[config.mk]
export PLATFORM = ihp-sg13g2
export DESIGN_NAME = seq_comp
export DESIGN_NICKNAME = d
export VERILOG_FILES = /design/src/rtl/comp_pkg.sv /design/src/rtl/comp_chunk.sv /design/src/rtl/seq_comp.sv
export SDC_FILE = /design/constraint.sdc
export NUM_CORES = 1
export LEC_CHECK = 0
export ABC_AREA = 1
export ABC_CLOCK_PERIOD_IN_PS = 5300
export CELL_PAD_IN_SITES_DETAIL_PLACEMENT = 2
export CELL_PAD_IN_SITES_GLOBAL_PLACEMENT = 2
export CORE_ASPECT_RATIO = 0.7
export CORE_MARGIN = 20
export CORE_UTILIZATION = 43
export DETAILED_ROUTE_END_ITERATION = 6
export DONT_BUFFER_PORTS = 1
export HOLD_SLACK_MARGIN = 0.06
export PLACE_DENSITY = 0.94
export SYNTH_ARGS = -nofsm -noshare
export SYNTH_HDL_FRONTEND = slang
export SYNTH_HIERARCHICAL = 1
export SYNTH_SLANG_ARGS = --single-unit
[constraint.sdc]
create_clock -name clk -period 5.3 [get_ports clk]
set_input_delay 0.265 -clock clk [delete_from_list [all_inputs] [get_ports clk]]
set_output_delay 0.265 -clock clk [all_outputs]
set_load 0.05 [all_outputs]
[src/rtl/comp_pkg.sv]
// Shared definitions for the multi-cycle magnitude comparator.
//   state_e      : FSM state encoding (IDLE/RUN/FIN)
//   RES_*        : {gt,eq,lt} result encodings
//   nchunk()     : number of CHUNK-bit slices in a WIDTH-bit operand
//   idx_w()      : chunk-index register width (clog2 of NCHUNK, at least 1)
package comp_pkg;

    typedef enum logic [1:0] {
        IDLE = 2'd0,
        RUN  = 2'd1,
        FIN  = 2'd2
    } state_e;

    localparam logic [2:0] RES_GT = 3'b100;
    localparam logic [2:0] RES_EQ = 3'b010;
    localparam logic [2:0] RES_LT = 3'b001;

    function automatic int nchunk(input int width, input int chunk);
        return width / chunk;
    endfunction

    function automatic int idx_w(input int n);
        return (n <= 1) ? 1 : $clog2(n);
    endfunction

endpackage

[src/rtl/comp_chunk.sv]
// Combinational compare of one CHUNK-bit slice.
//   ca_i, cb_i  : slices of operand A and B
//   msb_flip_i  : invert the slice MSB of both sides (signed top chunk)
//   chunk_gt_o  : ca > cb after the optional flip
//   chunk_lt_o  : ca < cb after the optional flip
module comp_chunk #(
    parameter int CHUNK = 4
) (
    input  logic [CHUNK-1:0] ca_i,
    input  logic [CHUNK-1:0] cb_i,
    input  logic             msb_flip_i,
    output logic             chunk_gt_o,
    output logic             chunk_lt_o
);

    localparam logic [CHUNK-1:0] MSB = CHUNK'(1) << (CHUNK - 1);

    logic [CHUNK-1:0] xa, xb;

    // Flipping the sign bit maps two's complement onto offset binary,
    // so a plain unsigned compare gives the signed ordering.
    assign xa = ca_i ^ (msb_flip_i ? MSB : '0);
    assign xb = cb_i ^ (msb_flip_i ? MSB : '0);

    assign chunk_gt_o = (xa > xb);
    assign chunk_lt_o = (xa < xb);

endmodule

[src/rtl/seq_comp.sv]
// Multi-cycle WIDTH-bit magnitude comparator, CHUNK bits per cycle, MSB first.
//   clk, reset : clock, synchronous active-high reset
//   start      : request, accepted in IDLE or FIN (back-to-back)
//   is_signed  : two's-complement compare when 1; sampled on accept
//   a, b       : operands; sampled on accept
//   busy       : compare cycles in progress
//   done       : one-cycle pulse when gt/eq/lt are updated
//   gt, eq, lt : registered result, held until the next done
module seq_comp
    import comp_pkg::*;
#(
    parameter int WIDTH      = 32,
    parameter int CHUNK      = 4,
    parameter bit EARLY_EXIT = 1'b1
) (
    input  logic             clk,
    input  logic             reset,
    input  logic             start,
    input  logic             is_signed,
    input  logic [WIDTH-1:0] a,
    input  logic [WIDTH-1:0] b,
    output logic             busy,
    output logic             done,
    output logic             gt,
    output logic             eq,
    output logic             lt
);

    localparam int NCHUNK = nchunk(WIDTH, CHUNK);
    localparam int IW     = idx_w(NCHUNK);
    localparam logic [IW-1:0] TOP_IDX = IW'(NCHUNK - 1);

    state_e           state_q;
    logic [WIDTH-1:0] a_q, b_q;
    logic             sgn_q;
    logic [IW-1:0]    idx_q;
    logic             dec_q;     // a higher chunk already decided the result
    logic             pgt_q;     // decided direction: 1 = gt, 0 = lt
    logic             busy_q, done_q;
    logic [2:0]       res_q;

    logic [CHUNK-1:0] ca, cb;
    logic             cgt, clt;
    logic [2:0]       res_d;
    logic             fin_d;

    assign ca = a_q[idx_q*CHUNK +: CHUNK];
    assign cb = b_q[idx_q*CHUNK +: CHUNK];

    comp_chunk #(.CHUNK(CHUNK)) u_chunk (
        .ca_i       (ca),
        .cb_i       (cb),
        .msb_flip_i (sgn_q && (idx_q == TOP_IDX)),
        .chunk_gt_o (cgt),
        .chunk_lt_o (clt)
    );

    // Result if the compare finishes this cycle: an earlier decision wins
    // over whatever the current (less significant) chunk says.
    always_comb begin
        res_d = RES_EQ;
        if (dec_q)    res_d = pgt_q ? RES_GT : RES_LT;
        else if (cgt) res_d = RES_GT;
        else if (clt) res_d = RES_LT;
    end

    assign fin_d = (idx_q == '0) || (EARLY_EXIT && (cgt || clt));

    always_ff @(posedge clk) begin
        if (reset) begin
            state_q <= IDLE;
            a_q     <= '0;
            b_q     <= '0;
            sgn_q   <= 1'b0;
            idx_q   <= '0;
            dec_q   <= 1'b0;
            pgt_q   <= 1'b0;
            busy_q  <= 1'b0;
            done_q  <= 1'b0;
            res_q   <= '0;
        end else begin
            case (state_q)
                IDLE, FIN: begin
                    done_q <= 1'b0;
                    if (start) begin
                        a_q     <= a;
                        b_q     <= b;
                        sgn_q   <= is_signed;
                        idx_q   <= TOP_IDX;
                        dec_q   <= 1'b0;
                        pgt_q   <= 1'b0;
                        busy_q  <= 1'b1;
                        state_q <= RUN;
                    end else begin
                        state_q <= IDLE;
                    end
                end
                RUN: begin
                    if (fin_d) begin
                        res_q   <= res_d;
                        done_q  <= 1'b1;
                        busy_q  <= 1'b0;
                        state_q <= FIN;
                    end else begin
                        idx_q <= idx_q - 1'b1;
                        if (!dec_q && (cgt || clt)) begin
                            dec_q <= 1'b1;
                            pgt_q <= cgt;
                        end
                    end
                end
                default: state_q <= IDLE;
            endcase
        end
    end

    assign busy = busy_q;
    assign done = done_q;
    assign gt   = res_q[2];
    assign eq   = res_q[1];
    assign lt   = res_q[0];

endmodule
==> impl_metrics.ini, run 1 <==
[cells_and_area]
insertedDiodeCount = 0
finish.utilization = 0.5414
num-fill-cells = 1006
layout-area-overhead-vs-synth_pct = 18.76
footprint_of_the_flip_flops_and_latches_sq_um = 3772
most_common_cell_after_layout_fill_and_taps_aside = sg13g2_o21ai_1
finalNetCount = 659
mostFrequentLayoutCells = sg13g2_o21ai_1 (107), sg13g2_a21oi_1 (93), sg13g2_inv_1 (77), sg13g2_dfrbpq_1 (77), sg13g2_tiehi (77)
final_layout_size_suffix_gt1_frac = 0.05405
multi_input_area_sq_um = 2602

[worst_setup_path]
critPathRequiredTime_ps = 5470
worst_setup_path_startpoint = idx_q[2]
arrival_ps = 2730
path_cells = inv_4, buf_1, buf_1, buf_1, o21ai_1, o21ai_1, nand2_1, nand2_1, xnor2_1, nand3_1, nor3_1, nor2_2, nor2_1, nand3_1, nand3_1, nand2_1, nor2b_1
end_kind = flip-flop
critical_path.reg2reg.startpoint = idx_q[2]
worstSetupPathDepth = 17
start_kind = flip-flop
timing_worst_setup_path_type = flip-flop to flip-flop
critical_path.top_delay_family = simple AND/OR/NAND/NOR gates
r2r_cells = 17
crit-reg2reg-capture = idx_q[1]
rrSetupSlack_ps = 2740
critical-path-slowest-cell = sg13g2_nand3_1
timing.critical_path.slowest_cell_delay_ps = 280
endpoint = idx_q[1]
cp_max_fo = 8
critical_path.n_buffers_inverters = 4

[sta]
hold_violations = 0
drv_fanout = 1
final.hold.worst_slack_ps = 110.7
timing_max_transition_violations_final = 0
max_freq_mhz = 390.7
timing.final.ws_setup_ps = 2740
max_slew_margin = 0.8874
layout_min_cycle_time_ps = 2560
setup_total_negative_slack_ps = 0
max_clock_skew_ps = 4.941
fin_crit_sh = 0.4830
finalSetupViolCount = 0
rsz_0062_raised_after_global_routing = false
worst_slew_pin_slew_ps = 282.2

[pwr]
cellLeakagePower_nw = 483.2
seq_power_share = 0.490
vdd_drop_max_mv = 2.491
power_density_nw_per_um2 = 214.8
clock_power_share = 0.366
total_switching_power_mw = 0.4379
comb_pwr_share = 0.143
p_sw_frac = 0.2402
internal_power_mw = 1.385

[global_route]
grt.total_usage = 0.1011
largest_net_degree_at_the_start_of_global_routing = 17
first_global_vias = 4081
overflow = 0
initial_antenna_violation_count = 0
grt_first_pass_wirelength_mm = 31.63

[synth]
synth.avg_cell_area_sq_um = 14.83
yosysWarnings = 4
synth.ff_latch_count = 77
yosys_most_used_dff = sg13g2_dfrbpq_1
postSynthCellCount = 482
synth_area_sq_um = 7147
synth_cell_type_count = 23
synth_sequential_area_ratio = 0.5278

[cts]
number_of_buffers_created_by_cts = 17
clockRootBuffer = sg13g2_buf_8
worstSkewPairLatency_ps = 300
cts.repair_timing.setup_buffer_count = 0
cts_max_level = 4
ctsLongestPathBuffers = 2
cts_tree = built
clock-sinks = 77
clkTransAtPathRegs_ps = 30

[die]
die_area_sq_um = 28700
floorplan.initialDensity = 0.4559
core_sq_um = 15680
num_io_pins = 73
std_cell_rows = 27
fp.dieH_um = 147.9
dieWidth_um = 194.1
num_tap_cells = 0

[drt]
via_per_inst = 6.201
initialDrtViolationCount = 205
detail_route.first_pass.iterations = 4
drt_antenna_net_count = 0
drc = 0
post_drt_wl_per_cell_um = 35.17
via_count = 3671
totalWireLength_mm = 20.82

[placed_design]
buffer_ports.inserted = 0
place_congestion = 0.5237
post-place-ws_ps = 2995
hpwl_mm = 13.88

[worst_hold_path]
worst_hold_path_type = primary input to flip-flop

[run_status]
run_status = complete, but fails checks
violated_checks = fanout limit

[job]
cap_viol_max_count = 0
worst min path at each step:
stage / start / to / slack (ps) / cells after the start
6_report: a[29] / a_q[29] / 110 / 2
5_1_grt: a[11] / a_q[11] / 100 / 2
4_1_cts: b[17] / b_q[17] / 90 / 2
3_5_place_dp: pgt_q / pgt_q / 280 / 1
3_3_place_gp: pgt_q / pgt_q / 280 / 1
2_1_floorplan: pgt_q / pgt_q / 260 / 1
flip-flops by register name (all words and copies together), names as in the netlist:
register / flops
pgt_q: 1
a_q: 32
b_q: 32
dec_q: 1
res_q: 3
busy: 1
done: 1
sgn_q: 1
state_q: 2
idx_q: 3
cell families (layout without fill, tap and decap cells):
| logic type | Yosys count | in the layout | share of synthesized area |
|---|---|---|---|
| buf+inv | 111 | 145 | 0.1071 |
| compound gates | 202 | 202 | 0.2569 |
| xor+xnor | 4 | 4 | 0.008124 |
| flops | 77 | 77 | 0.5278 |
| simple gates | 87 | 87 | 0.09901 |
| other cells | 1 | 77 | 0.001015 |
timing repair:
item                                    4_1_cts  5_1_grt
endpoints found under the setup margin        0        0
gates resized for setup                       0        0
endpoints found under the hold margin         8        0
hold buffers                                  1        0
metrics by stage:
stage / area [sq um] / cells / total power [mW]
2_1_floorplan: 7699 / 558 / 1.069
3_3_place_gp: 7706 / 571 / 1.115
3_5_place_dp: 7706 / 571 / 1.135
4_1_cts: 8488 / 592 / 1.824
5_1_grt: 8488 / 592 / 1.888
6_report: 8488 / 592 / 1.823
power groups by stage:
stage | sequential (mW) | combinational, mW | clock (mW)
global route | 0.898 | 0.292 | 0.697
global placement | 0.897 | 0.219 | 0
CTS | 0.895 | 0.257 | 0.672
finish | 0.894 | 0.261 | 0.668
floorplan | 0.886 | 0.183 | 0
detailed placement | 0.899 | 0.236 | 0
Yosys cell counts (3+ instances only):
cell type	n	area, sq um
sg13g2_nand2_1	35	254.0
sg13g2_nand2_2	5	54.43
sg13g2_nor2_1	23	166.9
sg13g2_buf_2	17	154.2
sg13g2_buf_1	12	87.09
sg13g2_inv_1	74	402.8
sg13g2_o21ai_1	107	970.7
sg13g2_xnor2_1	3	43.55
sg13g2_a21oi_1	93	843.7
sg13g2_nor2b_1	3	27.22
sg13g2_nand3_1	6	54.43
sg13g2_nor3_1	6	54.43
sg13g2_dfrbpq_1	77	3772
sg13g2_nor2_2	6	65.32
sg13g2_buf_8	3	70.76
layer usage:
metal   track usage  routed length, um
Metal5            0                  0
Metal2       0.2572              10960
Metal3       0.1565               9068
Metal4     0.001088                789
area by class of cell:
type,count,share of cell area
clock inverter,3,0.001924
tie,77,0.06584
sequential,77,0.4444
inverter,78,0.05173
multi-input combinational,293,0.3065
timing repair buffer,47,0.04126
clock buffer,17,0.08829
No activity file was read; power rests on OpenSTA's default activity.
==> run 2, diff against run 1 <==
- ABC_CLOCK_PERIOD_IN_PS: 5300 -> 2400
- CORE_UTILIZATION: 43 -> 40
- PLACE_DENSITY: 0.94 -> 0.89
- clock period: 5.3 -> 2.4 ns (I/O delays scaled with it)
==> run 2 against run 1 <==
The run still ends with fanout limit unresolved. Clock skew down 1.2 ps. Flip-flop and latch count unchanged. Die area is 5.7% higher. Final area up 13%. Combinational power grew to 2.5 times the previous value. Power grew 120%. Setup slack got worse by 2500 ps. Worst hold slack better by 110 ps. Sequential share of layout area decreased by 5.1 points. Utilization rose by 2.8 points. Cell count up 12%. Clock-buffer cell count unchanged. Critical endpoint unchanged. Largest power group unchanged.
==> impl_metrics.ini, run 2 (same netlist as run 1, synthesis figures left out) <==
[sta]
rsz_0062_raised_after_global_routing = false
hold_violations = 0
worst_slew_pin_slew_ps = 313.9
max_clock_skew_ps = 3.743
max_freq_mhz = 452.7
finalSetupViolCount = 0
timing_max_transition_violations_final = 0
layout_min_cycle_time_ps = 2209
setup_total_negative_slack_ps = 0
fin_crit_sh = 0.9203
max_slew_margin = 0.8748
drv_fanout = 1

[global_route]
overflow = 0
largest_net_degree_at_the_start_of_global_routing = 17
initial_antenna_violation_count = 0
grt.total_usage = 0.09763
grt_first_pass_wirelength_mm = 32.83
first_global_vias = 4264

[cells_and_area]
most_common_cell_after_layout_fill_and_taps_aside = sg13g2_o21ai_1
insertedDiodeCount = 0
finalNetCount = 729
final_design_area_no_fill_sq_um = 9598
fin_cells = 662
final_layout_size_suffix_gt1_frac = 0.05287
layout-area-overhead-vs-synth_pct = 34.30
top_regs = a_q: 32 flops, b_q: 32 flops
mostFrequentLayoutCells = sg13g2_o21ai_1 (107), sg13g2_a21oi_1 (93), sg13g2_inv_1 (77), sg13g2_dfrbpq_1 (77), sg13g2_tiehi (77)

[drt]
post_drt_wl_per_cell_um = 33.20
route.layer.metal2.wl_mm = 12.49
metal4WireLength_um = 419
via_count = 3959
detail_route.first_pass.iterations = 4
initialDrtViolationCount = 211
wl_metal3_mm = 9.062
totalWireLength_mm = 21.98
drt_antenna_net_count = 0
via_per_inst = 5.980
drc = 0
topRoutingLayerUsed = Metal4

[placed_design]
post-place-cells = 574
place_congestion = 0.5312
hpwl_mm = 13.89
buffer_ports.inserted = 0
placedInstanceArea_sq_um = 7728

[cts]
cts_max_level = 4
clkTransAtPathRegs_ps = 30
cts_tree = built
ctsLongestPathBuffers = 2
clock-sinks = 77
clockRootBuffer = sg13g2_buf_8
number_of_buffers_created_by_cts = 17
worstSkewPairLatency_ps = 300

[die]
fp.dieH_um = 151.8
core_sq_um = 16870
die_area_sq_um = 30330
num_tap_cells = 0
num_io_pins = 73
std_cell_rows = 28
dieWidth_um = 199.8
floorplan.initialDensity = 0.4237

[worst_setup_path]
cp_max_fo = 8
timing_worst_setup_path_type = flip-flop to flip-flop
worst_setup_path_startpoint = idx_q[2]
rrSetupSlack_ps = 190
start_kind = flip-flop
critPathRequiredTime_ps = 2590
critical_path.reg2reg.startpoint = idx_q[2]
end_kind = flip-flop
arrival_ps = 2390

[run_status]
run_status = complete, but fails checks
violated_checks = fanout limit

[job]
cap_viol_max_count = 0

[pwr]
vdd_drop_max_mv = 11.44
cellLeakagePower_nw = 515.6
report.power.total_mw = 4.091
power_density_nw_per_um2 = 426.2

[worst_hold_path]
worst_hold_path_type = primary input to flip-flop
min_from = start
==> run 2: cell count changes in the layout (fill, tap and decap cells not counted) <==
cell                  change
sg13g2_nand2_1            -1
sg13g2_dlygate4sd3_1     +65
sg13g2_buf_2              +1
sg13g2_buf_1              +3
sg13g2_nand2_2            +1
sg13g2_buf_4              +1
==> run 2: layout make-up <==
class / count / area [sq um]
Clock buffer: 17 / 749.3
Clock inverter: 3 / 16.33
Fill cell: 1014 / 7268
Inverter: 78 / 439.1
Multi-Input combinational cell: 293 / 2605
Sequential cell: 77 / 3772
Tie cell: 77 / 558.8
Timing Repair Buffer: 117 / 1457
==> run 2: worst paths after layout <==
check,endpoint,cells after the start
hold / removal,b_q[16],3
hold reg to reg,pgt_q,1
setup / recovery,idx_q[1],17
setup reg to reg,idx_q[1],17
==> run 2: repair_timing <==
item                       4_1_cts  5_1_grt
hold endpoints to repair        74        0
resized for setup                0        2
setup endpoints to repair        0        7
setup buffers                    0        1
hold buffers                    66        0
==> run 2: critical path, stage by stage, from the launching register on <==
cell	delay, ps
sg13g2_dfrbpq_1	230
sg13g2_inv_4	60
sg13g2_buf_1	180
sg13g2_buf_1	170
sg13g2_a21oi_1	90
sg13g2_nor2_1	120
sg13g2_nand2_1	100
sg13g2_xor2_1	130
sg13g2_nand2_2	60
sg13g2_nand2_1	100
sg13g2_nor3_1	170
sg13g2_nor2_2	90
sg13g2_nor2_1	160
sg13g2_nand3_1	110
sg13g2_buf_4	110
sg13g2_nand2_2	40
sg13g2_nand2_1	70
sg13g2_nor2b_1	90
==> run 2: through the flow <==
stage | utilization | setup WS [ps] | hold WS [ps]
finish | 0.5691 | 191.2 | 222.8
floorplan | - | 717.9 | 255.7
detailed placement | 0.4582 | 377.7 | 180.4
global placement | 0.4582 | 449.5 | 180.3
global route | 0.5691 | 18.93 | 224.6
CTS | 0.5674 | 333.2 | 183.3
==> run 2: routing by layer <==
layer | track usage | vias to the layer above
Metal1 | - | 1922
Metal5 | 0 | -
Metal2 | 0.2556 | 1964
Metal3 | 0.1457 | 73
Metal4 | 0.0005764 | 0
==> run 2: report_power, final <==
group / total (mW) / internal (mW) / switching (mW)
clock: 1.46 / 1.00 / 0.458
sequential: 1.97 / 1.89 / 0.0799
combinational: 0.659 / 0.229 / 0.430
==> run 3, diff against run 2 <==
- SYNTH_HIERARCHICAL: 1 -> unset
==> run 3 against run 2 <==
The run still ends with fanout limit unresolved. Critical path type unchanged. Register-to-register slack better by 99 ps. Clock power barely moved. Die area increased by 4.0%. Synthesized area grew 5.2%. Largest cell class unchanged. Clock-buffer cell count did not move. Non-clock buffer count fell by 2. Utilization fell by 2.2 points. Maximum frequency grew 4.7%. Combinational power shrank 24%.
==> impl_metrics.ini, run 3 <==
[cells_and_area]
insertedDiodeCount = 0
top_regs = a_q: 32 flops, b_q: 32 flops
footprint_of_the_flip_flops_and_latches_sq_um = 3772
most_common_cell_after_layout_fill_and_taps_aside = sg13g2_nand2_1
final_layout_size_suffix_gt1_frac = 0.06169
finish.utilization = 0.5470
multi_input_area_sq_um = 2838
mostFrequentLayoutCells = sg13g2_nand2_1 (97), sg13g2_dfrbpq_1 (77), sg13g2_tiehi (77)
layout-area-overhead-vs-synth_pct = 30.49
num-fill-cells = 1099
finalNetCount = 764
fin_cells = 697
final_design_area_no_fill_sq_um = 9814

[sta]
layout_min_cycle_time_ps = 2110
max_clock_skew_ps = 3.650
drv_fanout = 1
rsz_0062_raised_after_global_routing = false
max_slew_margin = 0.8633
finalSetupViolCount = 0
setup_total_negative_slack_ps = 0
hold_violations = 0
fin_crit_sh = 0.8790
max_freq_mhz = 474.0
timing_max_transition_violations_final = 0
worst_slew_pin_slew_ps = 342.8

[worst_setup_path]
path_cells = buf_2, inv_2, buf_1, nand2_1, nand3_1, nand3_1, nand2_2, nand2_2, nand2_2, nor2_2, nand3_1, nand2_2, nand3_1, o21ai_1
start_kind = flip-flop
end_kind = flip-flop
r2r_cells = 14
timing_worst_setup_path_type = flip-flop to flip-flop
arrival_ps = 2260
critical-path-slowest-cell = sg13g2_dfrbpq_1
cp_max_fo = 8
timing.critical_path.slowest_cell_delay_ps = 260
rrSetupSlack_ps = 290
critPathRequiredTime_ps = 2560

[cts]
number_of_buffers_created_by_cts = 17
cts_max_level = 4
clockRootBuffer = sg13g2_buf_8
clock-sinks = 77
worstSkewPairLatency_ps = 300
cts_tree = built
ctsLongestPathBuffers = 2
clkTransAtPathRegs_ps = 30

[worst_hold_path]
min_path_cells = 2
worst_hold_path_type = primary input to flip-flop

[synth]
post_synth_main_area_contributors = sg13g2_dfrbpq_1 (50%), sg13g2_nand2_1 (9.4%), sg13g2_a21oi_1 (9.0%)
synthDominantCellAreaShare = 0.5016
yosysMostFrequentCell = sg13g2_nand2_1
muxShareOfSynthArea = 0
xor_xnor_share_of_the_synthesized_area = 0.001930
synth_simple_gate_area_share = 0.1940
synth_cell_type_count = 25
largest_family_of_logic_cells_by_synthesized_area = simple AND/OR/NAND/NOR gates
synthTopCellsByCount = sg13g2_nand2_1 (97), sg13g2_dfrbpq_1 (77), sg13g2_a21oi_1 (75), sg13g2_inv_1 (73), sg13g2_o21ai_1 (73)
synth.avg_cell_area_sq_um = 14.41
synth_compound_gate_area_share = 0.1814
synth_sequential_area_ratio = 0.5016
yosys_most_used_dff = sg13g2_dfrbpq_1
yosysWarnings = 1
largest_area_contributor_in_the_netlist = sg13g2_dfrbpq_1
synth_area_sq_um = 7521
synth.ff_latch_count = 77
postSynthCellCount = 522

[global_route]
first_global_vias = 4418
grt_first_pass_wirelength_mm = 33.61
largest_net_degree_at_the_start_of_global_routing = 17
overflow = 0
grt.total_usage = 0.09592
initial_antenna_violation_count = 0

[die]
num_io_pins = 73
num_tap_cells = 0
die_area_sq_um = 31550
fp.dieH_um = 154.7
core_sq_um = 17940
std_cell_rows = 29
dieWidth_um = 203.9
floorplan.initialDensity = 0.4192

[pwr]
cellLeakagePower_nw = 566.8
power_density_nw_per_um2 = 391.8
vdd_drop_max_mv = 10.58

[placed_design]
buffer_ports.inserted = 0
placedInstanceArea_sq_um = 7969
hpwl_mm = 14.83
place_congestion = 0.5175
post-place-cells = 611

[job]
cap_viol_max_count = 0

[run_status]
violated_checks = fanout limit
run_status = complete, but fails checks

[drt]
drt_antenna_net_count = 0
detail_route.first_pass.iterations = 4
totalWireLength_mm = 22.27
via_per_inst = 5.770
initialDrtViolationCount = 232
drc = 0
post_drt_wl_per_cell_um = 31.95
via_count = 4022
-- run 3: per-stage QoR --
stage	power (mW)	hold WS, ps	worst slack (ps)
2_1_floorplan	2.215	172.7	1026
3_3_place_gp	2.284	179.8	401.4
3_5_place_dp	2.311	179.0	329.6
4_1_cts	3.830	61.96	271.7
5_1_grt	3.970	66.46	68.77
6_report	3.845	58.13	290.3
-- run 3: kinds of logic after synthesis --
family,Yosys count
other,1
xor gates and xnor gates,1
AOI/OAI and AO/OA,150
and+or+nand+nor,179
buffers and inverters,114
DFF,77
-- run 3: layer usage --
layer	GRT usage	vias to the layer above	wire (um)
Metal5	0	-	0
Metal4	0.0004255	0	541
Metal3	0.1463	90	9579
Metal2	0.2496	1926	12150
Metal1	-	2006	-
-- run 3: cell type report --
class                   instances  share of cell area
inverters                      78             0.04493
clock buffers                  17             0.07635
repair buffers                115              0.1466
multi-input cells             330              0.2891
clock inverters                 3            0.001664
tie cells                      77             0.05694
flip-flops and latches         77              0.3844
-- run 3: worst paths after layout --
check,end,from
setup / recovery,res_q[1],idx_q[0]
hold / removal,a_q[7],a[7]
setup reg to reg,res_q[1],idx_q[0]
hold reg to reg,pgt_q,pgt_q
-- run 3: critical path, delay by kind of cell (launching register included) --
family / cells / cell delay [ps]
AOI/OAI and AO/OA: 1 / 70
and+or+nand+nor: 10 / 1120
DFF: 1 / 260
buffers and inverters: 3 / 500
-- run 3: power by group --
group	total [mW]	internal, mW	switching, mW
Combinational	0.502	0.180	0.322
Clock	1.44	1.00	0.438
Sequential	1.90	1.86	0.0466
Total	3.84	3.04	0.806
-- run 3: what timing repair did --
action | 4_1_cts | 5_1_grt
hold endpoints to repair | 69 | 0
resized for setup | 0 | 1
hold buffers | 66 | 0
endpoints found under the setup margin | 0 | 4
setup buffers | 0 | 0
